[src/rtl/mips_ctrl_pkg.sv]
// Shared types and constants for the MIPS pipeline hazard controller:
// refill FSM states and the ALU operand forwarding select encodings.
package mips_ctrl_pkg;

  typedef enum logic [1:0] {
    RUN       = 2'd0,
    MISS_REQ  = 2'd1,
    MISS_WAIT = 2'd2,
    REFILL    = 2'd3
  } state_e;

  localparam logic [1:0] FWD_RF     = 2'b00;
  localparam logic [1:0] FWD_MEM_WB = 2'b01;
  localparam logic [1:0] FWD_EX_MEM = 2'b10;

  localparam logic [4:0] REG_ZERO = 5'd0;

  // The younger result (EX_MEM) shadows the older one (MEM_WB); $zero is never forwarded.
  function automatic logic [1:0] fwd_select(input logic       ex_we,
                                            input logic [4:0] ex_rd,
                                            input logic       wb_we,
                                            input logic [4:0] wb_rd,
                                            input logic [4:0] src);
    logic [1:0] sel;
    sel = FWD_RF;
    if (ex_we && (ex_rd != REG_ZERO) && (ex_rd == src)) begin
      sel = FWD_EX_MEM;
    end else if (wb_we && (wb_rd != REG_ZERO) && (wb_rd == src)) begin
      sel = FWD_MEM_WB;
    end
    return sel;
  endfunction

endpackage

[src/rtl/forwarding_unit.sv]
// Combinational EX-stage operand forwarding: picks register file, EX_MEM or
// MEM_WB as the source of each ALU operand.
module forwarding_unit
  import mips_ctrl_pkg::*;
(
  input  logic       ex_mem_reg_write_i,
  input  logic [4:0] ex_mem_rd_i,
  input  logic       mem_wb_reg_write_i,
  input  logic [4:0] mem_wb_rd_i,
  input  logic [4:0] id_ex_rs_i,
  input  logic [4:0] id_ex_rt_i,
  output logic [1:0] forward_a_o,
  output logic [1:0] forward_b_o
);

  always_comb begin
    forward_a_o = fwd_select(ex_mem_reg_write_i, ex_mem_rd_i,
                             mem_wb_reg_write_i, mem_wb_rd_i, id_ex_rs_i);
    forward_b_o = fwd_select(ex_mem_reg_write_i, ex_mem_rd_i,
                             mem_wb_reg_write_i, mem_wb_rd_i, id_ex_rt_i);
  end

endmodule

[src/rtl/pipeline_hazard_controller.sv]
// Central sequencing for the 5-stage MIPS pipeline: stall/flush enables,
// I-cache miss refill handshake, operand forwarding and saturating perf counters.
module pipeline_hazard_controller
  import mips_ctrl_pkg::*;
#(
  parameter int CNT_W        = 16,
  parameter int MISS_TIMEOUT = 255
) (
  input  logic             clk,
  input  logic             rst,
  input  logic             hit,
  input  logic             PCSrc,
  input  logic [4:0]       id_rs,
  input  logic [4:0]       id_rt,
  input  logic             id_ex_MemRead,
  input  logic [4:0]       id_ex_rs,
  input  logic [4:0]       id_ex_rt,
  input  logic             ex_mem_RegWrite,
  input  logic [4:0]       ex_mem_rd,
  input  logic             mem_wb_RegWrite,
  input  logic [4:0]       mem_wb_rd,
  input  logic             mem_ack,
  input  logic             mem_valid,
  output logic             pc_write,
  output logic             if_id_write,
  output logic             if_id_flush,
  output logic             id_ex_bubble,
  output logic             ex_mem_flush,
  output logic [1:0]       forward_a,
  output logic [1:0]       forward_b,
  output logic             mem_req,
  output logic             fill_en,
  output logic             miss_err,
  output logic [CNT_W-1:0] stall_cnt,
  output logic [CNT_W-1:0] flush_cnt
);

  // Timer counts completed MISS_WAIT cycles, so it never needs to hold MISS_TIMEOUT itself.
  localparam int TMR_W = (MISS_TIMEOUT < 2) ? 1 : $clog2(MISS_TIMEOUT);
  localparam logic [TMR_W-1:0] TMR_LAST = TMR_W'(MISS_TIMEOUT - 1);

  state_e             state_q, state_d;
  logic [TMR_W-1:0]   timer_q, timer_d;
  logic               miss_err_q, miss_err_d;
  logic               mem_req_q, fill_en_q;
  logic [CNT_W-1:0]   stall_cnt_q, stall_cnt_d;
  logic [CNT_W-1:0]   flush_cnt_q, flush_cnt_d;

  logic               load_use;
  logic               pc_write_c, if_id_write_c, if_id_flush_c;
  logic               id_ex_bubble_c, ex_mem_flush_c;
  logic               stall_inc, flush_inc;
  logic [1:0]         fwd_a, fwd_b;

  forwarding_unit u_fwd (
    .ex_mem_reg_write_i (ex_mem_RegWrite),
    .ex_mem_rd_i        (ex_mem_rd),
    .mem_wb_reg_write_i (mem_wb_RegWrite),
    .mem_wb_rd_i        (mem_wb_rd),
    .id_ex_rs_i         (id_ex_rs),
    .id_ex_rt_i         (id_ex_rt),
    .forward_a_o        (fwd_a),
    .forward_b_o        (fwd_b)
  );

  assign load_use = id_ex_MemRead && (id_ex_rt != REG_ZERO) &&
                    ((id_ex_rt == id_rs) || (id_ex_rt == id_rt));

  always_comb begin
    state_d        = state_q;
    timer_d        = timer_q;
    miss_err_d     = miss_err_q;
    pc_write_c     = 1'b1;
    if_id_write_c  = 1'b1;
    if_id_flush_c  = 1'b0;
    id_ex_bubble_c = 1'b0;
    ex_mem_flush_c = 1'b0;
    stall_inc      = 1'b0;
    flush_inc      = 1'b0;

    if (state_q != RUN) begin
      pc_write_c    = 1'b0;
      if_id_write_c = 1'b0;
      if_id_flush_c = 1'b1;
      stall_inc     = 1'b1;
    end

    case (state_q)
      RUN: begin
        if (!PCSrc) begin
          if (!hit) begin
            state_d       = MISS_REQ;
            pc_write_c    = 1'b0;
            if_id_write_c = 1'b0;
            if_id_flush_c = 1'b1;
          end else if (load_use) begin
            pc_write_c     = 1'b0;
            if_id_write_c  = 1'b0;
            id_ex_bubble_c = 1'b1;
            stall_inc      = 1'b1;
          end
        end
      end
      MISS_REQ: begin
        if (mem_ack) begin
          state_d = MISS_WAIT;
          timer_d = '0;
        end
      end
      MISS_WAIT: begin
        if (mem_valid) begin
          state_d = REFILL;
        end else if (timer_q == TMR_LAST) begin
          state_d    = RUN;
          miss_err_d = 1'b1;
        end else begin
          timer_d = timer_q + TMR_W'(1);
        end
      end
      REFILL: begin
        state_d = RUN;
      end
      default: begin
        state_d = RUN;
      end
    endcase

    // A taken branch overrides any stall but leaves an outstanding refill running.
    if (PCSrc) begin
      pc_write_c     = 1'b1;
      if_id_write_c  = 1'b1;
      if_id_flush_c  = 1'b1;
      id_ex_bubble_c = 1'b1;
      ex_mem_flush_c = 1'b1;
      flush_inc      = 1'b1;
      stall_inc      = 1'b0;
    end
  end

  always_comb begin
    stall_cnt_d = stall_cnt_q;
    flush_cnt_d = flush_cnt_q;
    if (stall_inc && (stall_cnt_q != '1)) begin
      stall_cnt_d = stall_cnt_q + CNT_W'(1);
    end
    if (flush_inc && (flush_cnt_q != '1)) begin
      flush_cnt_d = flush_cnt_q + CNT_W'(1);
    end
  end

  always_ff @(posedge clk or negedge rst) begin
    if (!rst) begin
      state_q     <= RUN;
      timer_q     <= '0;
      miss_err_q  <= 1'b0;
      mem_req_q   <= 1'b0;
      fill_en_q   <= 1'b0;
      stall_cnt_q <= '0;
      flush_cnt_q <= '0;
    end else begin
      state_q     <= state_d;
      timer_q     <= timer_d;
      miss_err_q  <= miss_err_d;
      mem_req_q   <= (state_d == MISS_REQ);
      fill_en_q   <= (state_d == REFILL);
      stall_cnt_q <= stall_cnt_d;
      flush_cnt_q <= flush_cnt_d;
    end
  end

  // Combinational enables are held inactive while reset is asserted.
  assign pc_write     = rst & pc_write_c;
  assign if_id_write  = rst & if_id_write_c;
  assign if_id_flush  = rst & if_id_flush_c;
  assign id_ex_bubble = rst & id_ex_bubble_c;
  assign ex_mem_flush = rst & ex_mem_flush_c;
  assign forward_a    = rst ? fwd_a : FWD_RF;
  assign forward_b    = rst ? fwd_b : FWD_RF;
  assign mem_req      = mem_req_q;
  assign fill_en      = fill_en_q;
  assign miss_err     = miss_err_q;
  assign stall_cnt    = stall_cnt_q;
  assign flush_cnt    = flush_cnt_q;

endmodule

[config.mk]
export PLATFORM = ihp-sg13g2
export DESIGN_NAME = pipeline_hazard_controller
export DESIGN_NICKNAME = d
export VERILOG_FILES = /design/src/rtl/mips_ctrl_pkg.sv /design/src/rtl/forwarding_unit.sv /design/src/rtl/pipeline_hazard_controller.sv
export SDC_FILE = /design/constraint.sdc
export NUM_CORES = 1
export LEC_CHECK = 0
export BUFFER_PORTS_ARGS = -buffer_cell sg13g2_buf_2
export CAP_MARGIN = 20
export CORE_MARGIN = 20
export CORE_UTILIZATION = 45
export DETAILED_ROUTE_END_ITERATION = 12
export PLACE_DENSITY = 0.72
export SLEW_MARGIN = 20
export SYNTH_ARGS = -nofsm -noshare
export SYNTH_HDL_FRONTEND = slang
export SYNTH_SLANG_ARGS = --single-unit
[constraint.sdc]
create_clock -name clk -period 1.7 [get_ports clk]
set_input_delay 0.085 -clock clk [delete_from_list [all_inputs] [get_ports clk]]
set_output_delay 0.085 -clock clk [all_outputs]
set_load 0.05 [all_outputs]
==> summary.md, run 1 <==
| Metric | Value |
|---|---|
| Routed WL | `8690 um` |
| Synth warnings | `1` |
| Crit path buf inv count | `0` |
| Area of the multi-input gates | `2160 sq um` |
| Cell breakdown of the critical path | `and3_1 > and3_1 > nand2_1 > nor3_1 > nand4_1 > xnor2_1` |
| R2R Path End | `flush_cnt[12]` |
| Input/output buffers | `82` |
| Critical path type | `reg -> reg` |
| Worst clock skew | `0.00603 ns` |
| Synth Register Bits | `45` |
| Die Ht | `140 um` |
| Worst vdd ir | `6300 uV` |
| N_taps | `0` |
| DR vias | `1970` |
| Layout Nets | `393` |
| Total CTS buffers | `9` |
| # setup viols final | `0` |
| Max-fanout violation count | `0` |
| Unique cell type count in the Yosys netlist | `26` |
| R2R setup slack | `0.40 ns` |
| Starting Density | `47.5%` |
| Die ar. | `19500 sq um` |
| R2R cell count | `6` |
| Worst-path clk slew | `0.04 ns` |
| Final period utilization | `76.7%` |
| 1st-pass router iterations | `4` |
| Initial antenna violation count | `0` |
| Worst Setup End Kind | `flip-flop` |
| Worst rel slew slack | `86.0%` |
| Postcts setup bufs | `0` |
| Worst-Skew Late Latency | `0.23 ns` |
| Crit-path max cell delay | `0.26 ns` |
| Critical path's slowest cell | `nor3_1` |
| Register area | `2200 sq um` |
| Most frequent cells in the layout | `buf_2 (82), dfrbpq_1 (45), xor2_1 (32)` |
| Die Width | `140 um` |
| Drt wl/cell | `24.5 um` |
| Metal4 wire length | `7 um` |
| Vias per cell | `5.55` |
| H-tree depth reported by CTS | `3` |
| # IOs | `83` |
| WP depth | `6` |
| Hold endpoint | `fill_en` |
| RSZ-0062 raised after global routing | `no` |
| Metal2 wire length | `4280 um` |
| Critical Path RT | `1.81 ns` |
| Cell Pwr Density | `567 nW/um^2` |
| Status | `finished clean` |
| Fmax | `767 MHz` |
| Row cnt | `25` |
| Hold_sp | `mem_valid` |
| GP Congestion | `0.606` |
| Clock sink count | `45` |
| P&R area growth vs syn | `20.9%` |
| First-pass GRT wire length | `13600 um` |
| Post-synth net total | `292` |
| Largest net degree at the start of global routing | `9` |
| Reg-to-reg critical path startpoint | `flush_cnt[2]` |
| Post-DP HPWL | `7230 um` |
| Crit start category | `flip-flop` |
| Overflow after GRT | `0` |
| Max Buffers Root-to-Sink | `2` |
| Post-synthesis sequential area ratio | `49.5%` |
| Final Hold Viols | `0` |
| Worst hold stages | `3` |
| Crit-path leading delay family | `simple AND/OR/NAND/NOR gates` |
| Syn Inst Count | `253` |
| Max-cap violation count | `0` |
| WHS | `0.0582 ns` |
| Fillers | `520` |
| CP max FO | `5` |
| Share of cells above drive strength 1 | `26.2%` |
| CTS Hold Bufs | `0` |
| Antenna diodes | `0` |
| Hold crit path type | `in -> reg` |
| Worst Tran Pin Value | `0.350 ns` |
| Min Tclk post-route | `1.30 ns` |
| Clk root buf | `buf_4` |
| Post-synthesis instance area | `4460 sq um` |
| Vias in the first global route | `2108` |
| DR iter-0 viols | `78` |
| Metal3 WL | `4400 um` |
| Most common cell on crit path | `and3_1` |
| WP data arrival | `1.41 ns` |
| Leak | `276 nW` |
| All-Layer GR Usage | `6.30%` |
| Slew Limit Fails | `0` |
| Post-Syn Area per Cell | `17.6 sq um` |
| CTS tree | `done` |
| Routed Antenna Nets | `0` |
| # DRC | `0` |
| Most common cell after layout, fill and taps aside | `buf_2` |
| CTS resizes | `0` |
| Core ar. | `9390 sq um` |
| Sum of negative setup slack | `0 ns` |
[metal layers]
| metal | share of wire, % | up-vias | GRT usage (%) |
|---|---|---|---|
| Metal1 | - | 1102 | - |
| Metal2 | 49 | 861 | 13.9 |
| Metal3 | 51 | 7 | 11.6 |
| Metal4 | 0.081 | 0 | 0 |
| Metal5 | 0 | - | 0 |
[power by group]
group | switching (W) | total, W | internal (W)
logic | 0.000506 | 0.000789 | 0.000283
registers | 0.000126 | 0.00184 | 0.00172
clock network | 0.000225 | 0.000424 | 0.000200
[synth_stat cells]
master | instances | area (sq um)
a21o_1 | 2 | 25.4
a21oi_1 | 8 | 72.6
a22oi_1 | 2 | 21.7
and2_1 | 13 | 118
and3_1 | 4 | 50.8
and4_1 | 2 | 29.0
buf_1 | 2 | 14.5
buf_8 | 1 | 23.6
dfrbpq_1 | 45 | 2200
inv_1 | 11 | 59.9
mux2_1 | 1 | 18.1
nand2_1 | 14 | 102
nand2b_1 | 3 | 27.2
nand3_1 | 21 | 191
nand3b_1 | 2 | 25.4
nand4_1 | 10 | 109
nor2_1 | 17 | 123
nor2b_1 | 3 | 27.2
nor3_1 | 10 | 90.7
nor3_2 | 2 | 32.7
nor4_1 | 4 | 43.5
o21ai_1 | 8 | 72.6
or2_1 | 2 | 18.1
or4_1 | 3 | 43.5
xnor2_1 | 31 | 450
xor2_1 | 32 | 464
[worst min-delay path, stage by stage]
cell and delay (ns):
buf_2 0.07, inv_1 0.05, nor2_1 0.04
[logic make-up (layout without fill, tap and decap cells)]
kind of cell	Yosys count	in the layout	synth area share, %
compound gates	20	20	4.31
xor+xnor	63	63	20.5
buf+inv	14	116	2.20
flops	45	45	49.5
mux	1	1	0.407
simple gates	110	110	23.1
[how the worst max path moves through the flow]
stage | to | from | slack (ns)
global placement | stall_cnt[13] | id_ex_rt[4] | 0.38
floorplan | flush_cnt[12] | flush_cnt[2] | 0.36
detailed placement | stall_cnt[13] | id_ex_rt[4] | 0.34
global route | flush_cnt[12] | flush_cnt[2] | 0.25
finish | flush_cnt[12] | flush_cnt[2] | 0.40
CTS | flush_cnt[12] | flush_cnt[2] | 0.40
[stage by stage]
stage               worst slack, ns  utilization, %  instance area (sq um)  instances  total power, W
finish                        0.396            57.4                   5390        355         0.00306
CTS                           0.404            57.4                   5390        355         0.00309
detailed placement            0.344            55.8                   5240        343         0.00266
floorplan                     0.357               -                   4460        253         0.00240
global route                  0.248            57.4                   5390        355         0.00320
global placement              0.381            55.8                   5240        343         0.00265
[sequential cells by signal (all words and copies together) (netlist names)]
register	cells
stall_cnt	16
miss_err	1
flush_cnt	16
fill_en	1
mem_req	1
state_q	2
timer_q	8
[final cells by class]
class                   instances  area share (%)
repair buffers                 93            15.3
clock inverters                 3           0.303
flip-flops and latches         45            40.9
multi-input cells             194            40.0
clock buffers                   9            2.42
inverters                      11            1.11
Note: power is estimated with default switching activity, not from simulation.
==> run 2, diff against run 1 <==
==> constraint.sdc (replaced) <==
create_clock -name clk -period 1.26 [get_ports clk]
set_input_delay 0.063 -clock clk [delete_from_list [all_inputs] [get_ports clk]]
set_output_delay 0.063 -clock clk [all_outputs]
set_load 0.05 [all_outputs]
==> run 2 against run 1 <==
Compared with the run above:
- largest power group unchanged
- count of clock-buffer cells in the layout grew 4
- hold slack worse by 0.012 ns
- global-route usage up 0.17 points
- power up 39%
- cell count increased by 5.4%
- worst setup slack worse by 0.32 ns
- design area up 3.4%
==> summary.md, run 2 (same netlist as run 1, synthesis figures left out) <==
| Metric | Value |
|---|---|
| CTS tree | `done` |
| CTS resizes | `0 (unchanged)` |
| First-pass GRT wire length | `14000 um (+3.2%)` |
| Metal3 WL | `4400 um (unchanged)` |
| Final period utilization | `94.1% (+17 points)` |
| Share of cells above drive strength 1 | `27.8% (+1.6 points)` |
| Row cnt | `25 (unchanged)` |
| Slew Limit Fails | `0 (unchanged)` |
| CP max FO | `5 (unchanged)` |
| Final Hold Viols | `0 (unchanged)` |
| Worst-path clk slew | `0.05 ns (about the same)` |
| Worst Tran Pin Value | `0.222 ns (-0.128 ns)` |
| Vias per cell | `5.46 (-1.6%)` |
| Worst vdd ir | `6450 uV (+2.4%)` |
| Starting Density | `47.5% (unchanged)` |
| CTS Hold Bufs | `0 (unchanged)` |
| Top Layer Used | `Metal4` |
| Clk root buf | `buf_4` |
| # setup viols final | `0 (unchanged)` |
| Post-DP HPWL | `7430 um (+2.8%)` |
| # DRC | `0 (unchanged)` |
| # IOs | `83 (unchanged)` |
| Critical path type | `reg -> reg` |
| H-tree depth reported by CTS | `3 (unchanged)` |
| Die Width | `140 um (unchanged)` |
| WP data arrival | `1.29 ns (-0.12 ns)` |
| Postcts setup bufs | `0 (unchanged)` |
| DP Cell Count | `358 (+4.4%)` |
| Worst clock skew | `0.00591 ns (-0.000122 ns)` |
| Vias in the first global route | `2185 (+3.7%)` |
| Clock sink count | `45 (unchanged)` |
| DR vias | `2043 (+3.7%)` |
| Overflow after GRT | `0 (unchanged)` |
| Fillers | `530 (+1.9%)` |
| Cell Pwr Density | `763 nW/um^2 (+35%)` |
| GP Congestion | `0.614 (+1.4%)` |
| Worst rel slew slack | `91.1% (+5.1 points)` |
| Status | `finished clean` |
| Core ar. | `9390 sq um (unchanged)` |
| Metal2 wire length | `4590 um (+7.2%)` |
| Fmax | `844 MHz (+10%)` |
| Critical Path RT | `1.36 ns (-0.45 ns)` |
| RSZ-0062 raised after global routing | `yes` |
| Min Tclk post-route | `1.19 ns (-0.119 ns)` |
| Layout Nets | `408 (+3.8%)` |
| 1st-pass router iterations | `5 (+1)` |
| Input/output buffers | `82 (unchanged)` |
| Max Buffers Root-to-Sink | `2 (unchanged)` |
| Total CTS buffers | `9 (unchanged)` |
| Drt wl/cell | `24.2 um (-1.2%)` |
| P&R area growth vs syn | `25.0%` |
| Crit start category | `flip-flop` |
| Max-fanout violation count | `0 (unchanged)` |
| Metal4 wire length | `52 um (+640%)` |
| All-Layer GR Usage | `6.47% (+0.17 points)` |
| Worst Setup End Kind | `flip-flop` |
| Antenna diodes | `0 (unchanged)` |
| Most frequent cells in the layout | `buf_2 (84), dfrbpq_1 (40), xor2_1 (32)` |
| Largest net degree at the start of global routing | `9 (unchanged)` |
| Max-cap violation count | `0 (unchanged)` |
| WHS | `0.0462 ns (-0.0120 ns)` |
| Leak | `264 nW (-4.3%)` |
| Hold crit path type | `in -> reg` |
| Die ar. | `19500 sq um (unchanged)` |
| Initial antenna violation count | `0 (unchanged)` |
| Worst-Skew Late Latency | `0.23 ns (about the same)` |
| Most common cell after layout, fill and taps aside | `buf_2` |
| N_taps | `0 (unchanged)` |
| DR iter-0 viols | `139 (+78%)` |
| Post-route insts no fill | `374 (+5.4%)` |
| Die Ht | `140 um (unchanged)` |
| Routed Antenna Nets | `0 (unchanged)` |
| Routed WL | `9040 um (+4.1%)` |
[run 2: routing by layer]
metal	GRT usage, %	vias up
Metal4	0	0
Metal1	-	1133
Metal5	0	-
Metal2	15.3	892
Metal3	11.0	18
[run 2: critical path: stages (launching register included)]
cell and delay (ns):
dfrbpq_1 0.24, nand4_1 0.20, nor3_1 0.21, a21oi_1 0.12, and2_1 0.13, nand3_1 0.07, xnor2_1 0.09
[run 2: path summary, 6_finish.rpt]
kind | start | to | slack, ns | depth (start not counted)
hold / removal | mem_valid | fill_en | 0.05 | 3
max in group asynchronous | rst | stall_cnt[2] | 0.74 | 3
min in group asynchronous | rst | stall_cnt[6] | 0.22 | 2
hold reg to reg | miss_err | miss_err | 0.29 | 1
setup reg to reg | flush_cnt[10] | flush_cnt[4] | 0.07 | 6
setup / recovery | flush_cnt[10] | flush_cnt[4] | 0.07 | 6
[run 2: cell type report]
| cell class | count | area [sq um] | area share [%] |
|---|---|---|---|
| multi-input combinational | 194 | 2170 | 39.0 |
| clock buffer | 13 | 160 | 2.86 |
| sequential | 45 | 2210 | 39.7 |
| inverter | 11 | 59.9 | 1.07 |
| timing repair buffer | 108 | 953 | 17.1 |
| clock inverter | 3 | 16.3 | 0.293 |
[run 2: power by group]
group | total, W | switching (W) | internal [W]
Sequential | 0.00248 | 0.000155 | 0.00233
Clock | 0.000629 | 0.000324 | 0.000305
Combinational | 0.00114 | 0.000724 | 0.000416
[run 2: through the flow]
step,area [sq um],setup TNS [ns],worst slack (ns),total power [W],util [%]
after detailed placement,5380,0,0.00332,0.00366,57.3
final,5570,0,0.0746,0.00425,59.4
after floorplan,4470,0,0.0190,0.00325,-
after global placement,5380,0,0.0593,0.00363,57.3
after global routing,5570,-0.251,-0.0692,0.00443,59.4
after CTS,5560,0,0.0541,0.00429,59.2
==> run 3, diff against run 2 <==
--- a/config.mk
+++ b/config.mk
@@ -9,6 +9,7 @@
 export CAP_MARGIN = 20
 export CORE_MARGIN = 20
 export CORE_UTILIZATION = 45
+export CTS_BUF_LIST = sg13g2_buf_4
 export DETAILED_ROUTE_END_ITERATION = 12
 export PLACE_DENSITY = 0.72
 export SLEW_MARGIN = 20
==> run 3 against run 2 <==
Compared with the run above:
- sequential share of layout area grew 0.052 points
- critical path type unchanged
- sequential cell count unchanged
- die area did not move
- first-iteration DRC count down 10%
- fmax decreased by 0.19%
- global-route usage unchanged
- power fell by 0.55%
- highest routed layer unchanged
- wire length about the same
- worst setup slack got worse by 0.0022 ns
==> summary.md, run 3 (same netlist as run 1, synthesis figures left out) <==
| Metric | Value |
|---|---|
| # IOs | `83 (unchanged)` |
| Hold crit path type | `in -> reg` |
| Drt wl/cell | `24.2 um (about the same)` |
| Layout Nets | `408 (unchanged)` |
| Leak | `264 nW (about the same)` |
| Final Hold Viols | `0 (unchanged)` |
| Worst Tran Pin Value | `0.222 ns (+0.000109 ns)` |
| Switching share of power | `28.5% (+0.21 points)` |
| Worst rel slew slack | `91.1% (about the same)` |
| P_sw | `0.00121 W (+0.20%)` |
| R2R cell count | `6 (unchanged)` |
| H-tree depth reported by CTS | `3 (unchanged)` |
| Overflow after GRT | `0 (unchanged)` |
| WHS | `0.0460 ns (-0.000145 ns)` |
| Die ar. | `19500 sq um (unchanged)` |
| 1st-pass router iterations | `4 (-1)` |
| Initial antenna violation count | `0 (unchanged)` |
| Clock share of power | `14.3% (-0.5 points)` |
| Metal3 WL | `4410 um (+0.14%)` |
| Worst vdd ir | `5840 uV (-9.5%)` |
| DR vias | `2041 (-0.098%)` |
| Fmax | `842 MHz (-0.19%)` |
| Sequential share of power | `58.7% (+0.3 points)` |
| Min setup slack post-route | `0.0723 ns (-0.00223 ns)` |
| Slew Limit Fails | `0 (unchanged)` |
| Most common cell after layout, fill and taps aside | `buf_2` |
| Crit path buf inv count | `0 (unchanged)` |
| Metal4 wire length | `68 um (+31%)` |
| Cell Pwr Density | `760 nW/um^2 (-0.42%)` |
| Fillers | `532 (+0.38%)` |
| Reg-to-reg critical path startpoint | `flush_cnt[10]` |
| Power Internal | `0.00303 W (-0.85%)` |
| Clk root buf | `buf_4` |
| Crit-path max cell delay | `0.24 ns (about the same)` |
| Critical path type | `reg -> reg` |
| All-Layer GR Usage | `6.47% (unchanged)` |
| Max-cap violation count | `0 (unchanged)` |
| R2R setup slack | `0.07 ns (about the same)` |
| R2R Path End | `flush_cnt[4]` |
| Largest net degree at the start of global routing | `9 (unchanged)` |
| Critical Path Sink | `flush_cnt[4]` |
| Post-DP HPWL | `7430 um (unchanged)` |
| DR iter-0 viols | `125 (-10%)` |
| RSZ-0062 raised after global routing | `yes` |
| Postcts setup bufs | `0 (unchanged)` |
| # DRC | `0 (unchanged)` |
| Critical Path RT | `1.36 ns (about the same)` |
| Routed WL | `9040 um (about the same)` |
| Die Width | `140 um (unchanged)` |
| CP max FO | `5 (unchanged)` |
| Sum of negative setup slack | `0 ns (unchanged)` |
| Crit start category | `flip-flop` |
| Die Ht | `140 um (unchanged)` |
| # setup viols final | `0 (unchanged)` |
| Core ar. | `9390 sq um (unchanged)` |
| Most frequent cells in the layout | `buf_2 (84), dfrbpq_1 (40), xor2_1 (32)` |
| Status | `finished clean` |
| Starting Density | `47.5% (unchanged)` |
| WP depth | `6 (unchanged)` |
| WP data arrival | `1.29 ns (about the same)` |
| Cell breakdown of the critical path | `nand4_1 > nor3_1 > a21oi_1 > and2_1 > nand3_1 > xnor2_1` |
| N_taps | `0 (unchanged)` |
| GP Congestion | `0.614 (unchanged)` |
| Clock sink count | `45 (unchanged)` |
| CTS tree | `done` |
| Pre-CTS WS | `0.00332 ns (unchanged)` |
| Share of cells above drive strength 1 | `27.8% (unchanged)` |
| First-pass GRT wire length | `14000 um (unchanged)` |
| Antenna diodes | `0 (unchanged)` |
| Input/output buffers | `82 (unchanged)` |
| Worst Setup End Kind | `flip-flop` |
| P&R area growth vs syn | `24.9%` |
| Metal2 wire length | `4560 um (-0.57%)` |
| Max Buffers Root-to-Sink | `2 (unchanged)` |
| Row cnt | `25 (unchanged)` |
| Worst clock skew | `0.00646 ns (+0.000550 ns)` |
| Max-fanout violation count | `0 (unchanged)` |
| Critical path's slowest cell | `dfrbpq_1` |
| Vias per cell | `5.46 (about the same)` |
| Total CTS buffers | `9 (unchanged)` |
| Routed Antenna Nets | `0 (unchanged)` |
| Min Tclk post-route | `1.19 ns (+0.00223 ns)` |
| Crit-path leading delay family | `simple AND/OR/NAND/NOR gates` |
| Critical Path Start | `flush_cnt[10]` |
| Top Layer Used | `Metal4` |
| Vias in the first global route | `2185 (unchanged)` |
| Worst-path clk slew | `0.05 ns (about the same)` |
| Worst-Skew Late Latency | `0.23 ns (about the same)` |
| Final period utilization | `94.3% (+0.18 points)` |
| Comb power frac | `26.9% (about the same)` |
## run 3: how the worst min path moves through the flow
stage                       endpoint  startpoint  cells past startpoint  slack [ns]
after floorplan              fill_en         rst                      0        0.16
after global placement    state_q[1]     mem_ack                      3        0.27
after detailed placement    miss_err    miss_err                      1        0.28
after CTS                 state_q[1]     mem_ack                      3        0.03
after global routing      state_q[1]     mem_ack                      3        0.02
final                        fill_en   mem_valid                      3        0.05
## run 3: cell type report
cell class,instances,area [sq um],area share [%]
clock buffer,9,131,2.35
sequential,45,2210,39.8
inverter,11,59.9,1.08
clock inverter,7,38.1,0.684
multi-input combinational,194,2170,39.0
timing repair buffer,108,953,17.1
## run 3: power by group through the flow
stage | sequential [W] | clock [W] | combinational [W]
3_3_place_gp | 0.00250 | 0 | 0.00112
2_1_floorplan | 0.00284 | 0 | 0.000415
3_5_place_dp | 0.00251 | 0 | 0.00114
6_report | 0.00248 | 0.000606 | 0.00114
5_1_grt | 0.00251 | 0.000683 | 0.00121
4_1_cts | 0.00249 | 0.000633 | 0.00115
## run 3: through the flow
step | util [%] | cell area, sq um | std cells | power, W
5_1_grt | 59.3 | 5570 | 374 | 0.00441
3_5_place_dp | 57.3 | 5380 | 358 | 0.00366
4_1_cts | 59.1 | 5550 | 374 | 0.00427
2_1_floorplan | - | 4470 | 253 | 0.00325
3_3_place_gp | 57.3 | 5380 | 358 | 0.00363
6_report | 59.3 | 5570 | 374 | 0.00423
## run 3: timing repair
item,CTS,global route
endpoints found under the setup margin,0,12
resized for setup,0,3
hold buffers,0,0
## run 3: routing by layer
metal   up-vias  track usage (%)
Metal4        0                0
Metal2      891             15.3
Metal1     1133                -
Metal3       17             11.0
Metal5        -                0
## run 3: worst register-to-register path: stages, from the launching register on
cell and delay (ns):
dfrbpq_1 0.24, nand4_1 0.21, nor3_1 0.21, a21oi_1 0.12, and2_1 0.13, nand3_1 0.07
xnor2_1 0.09
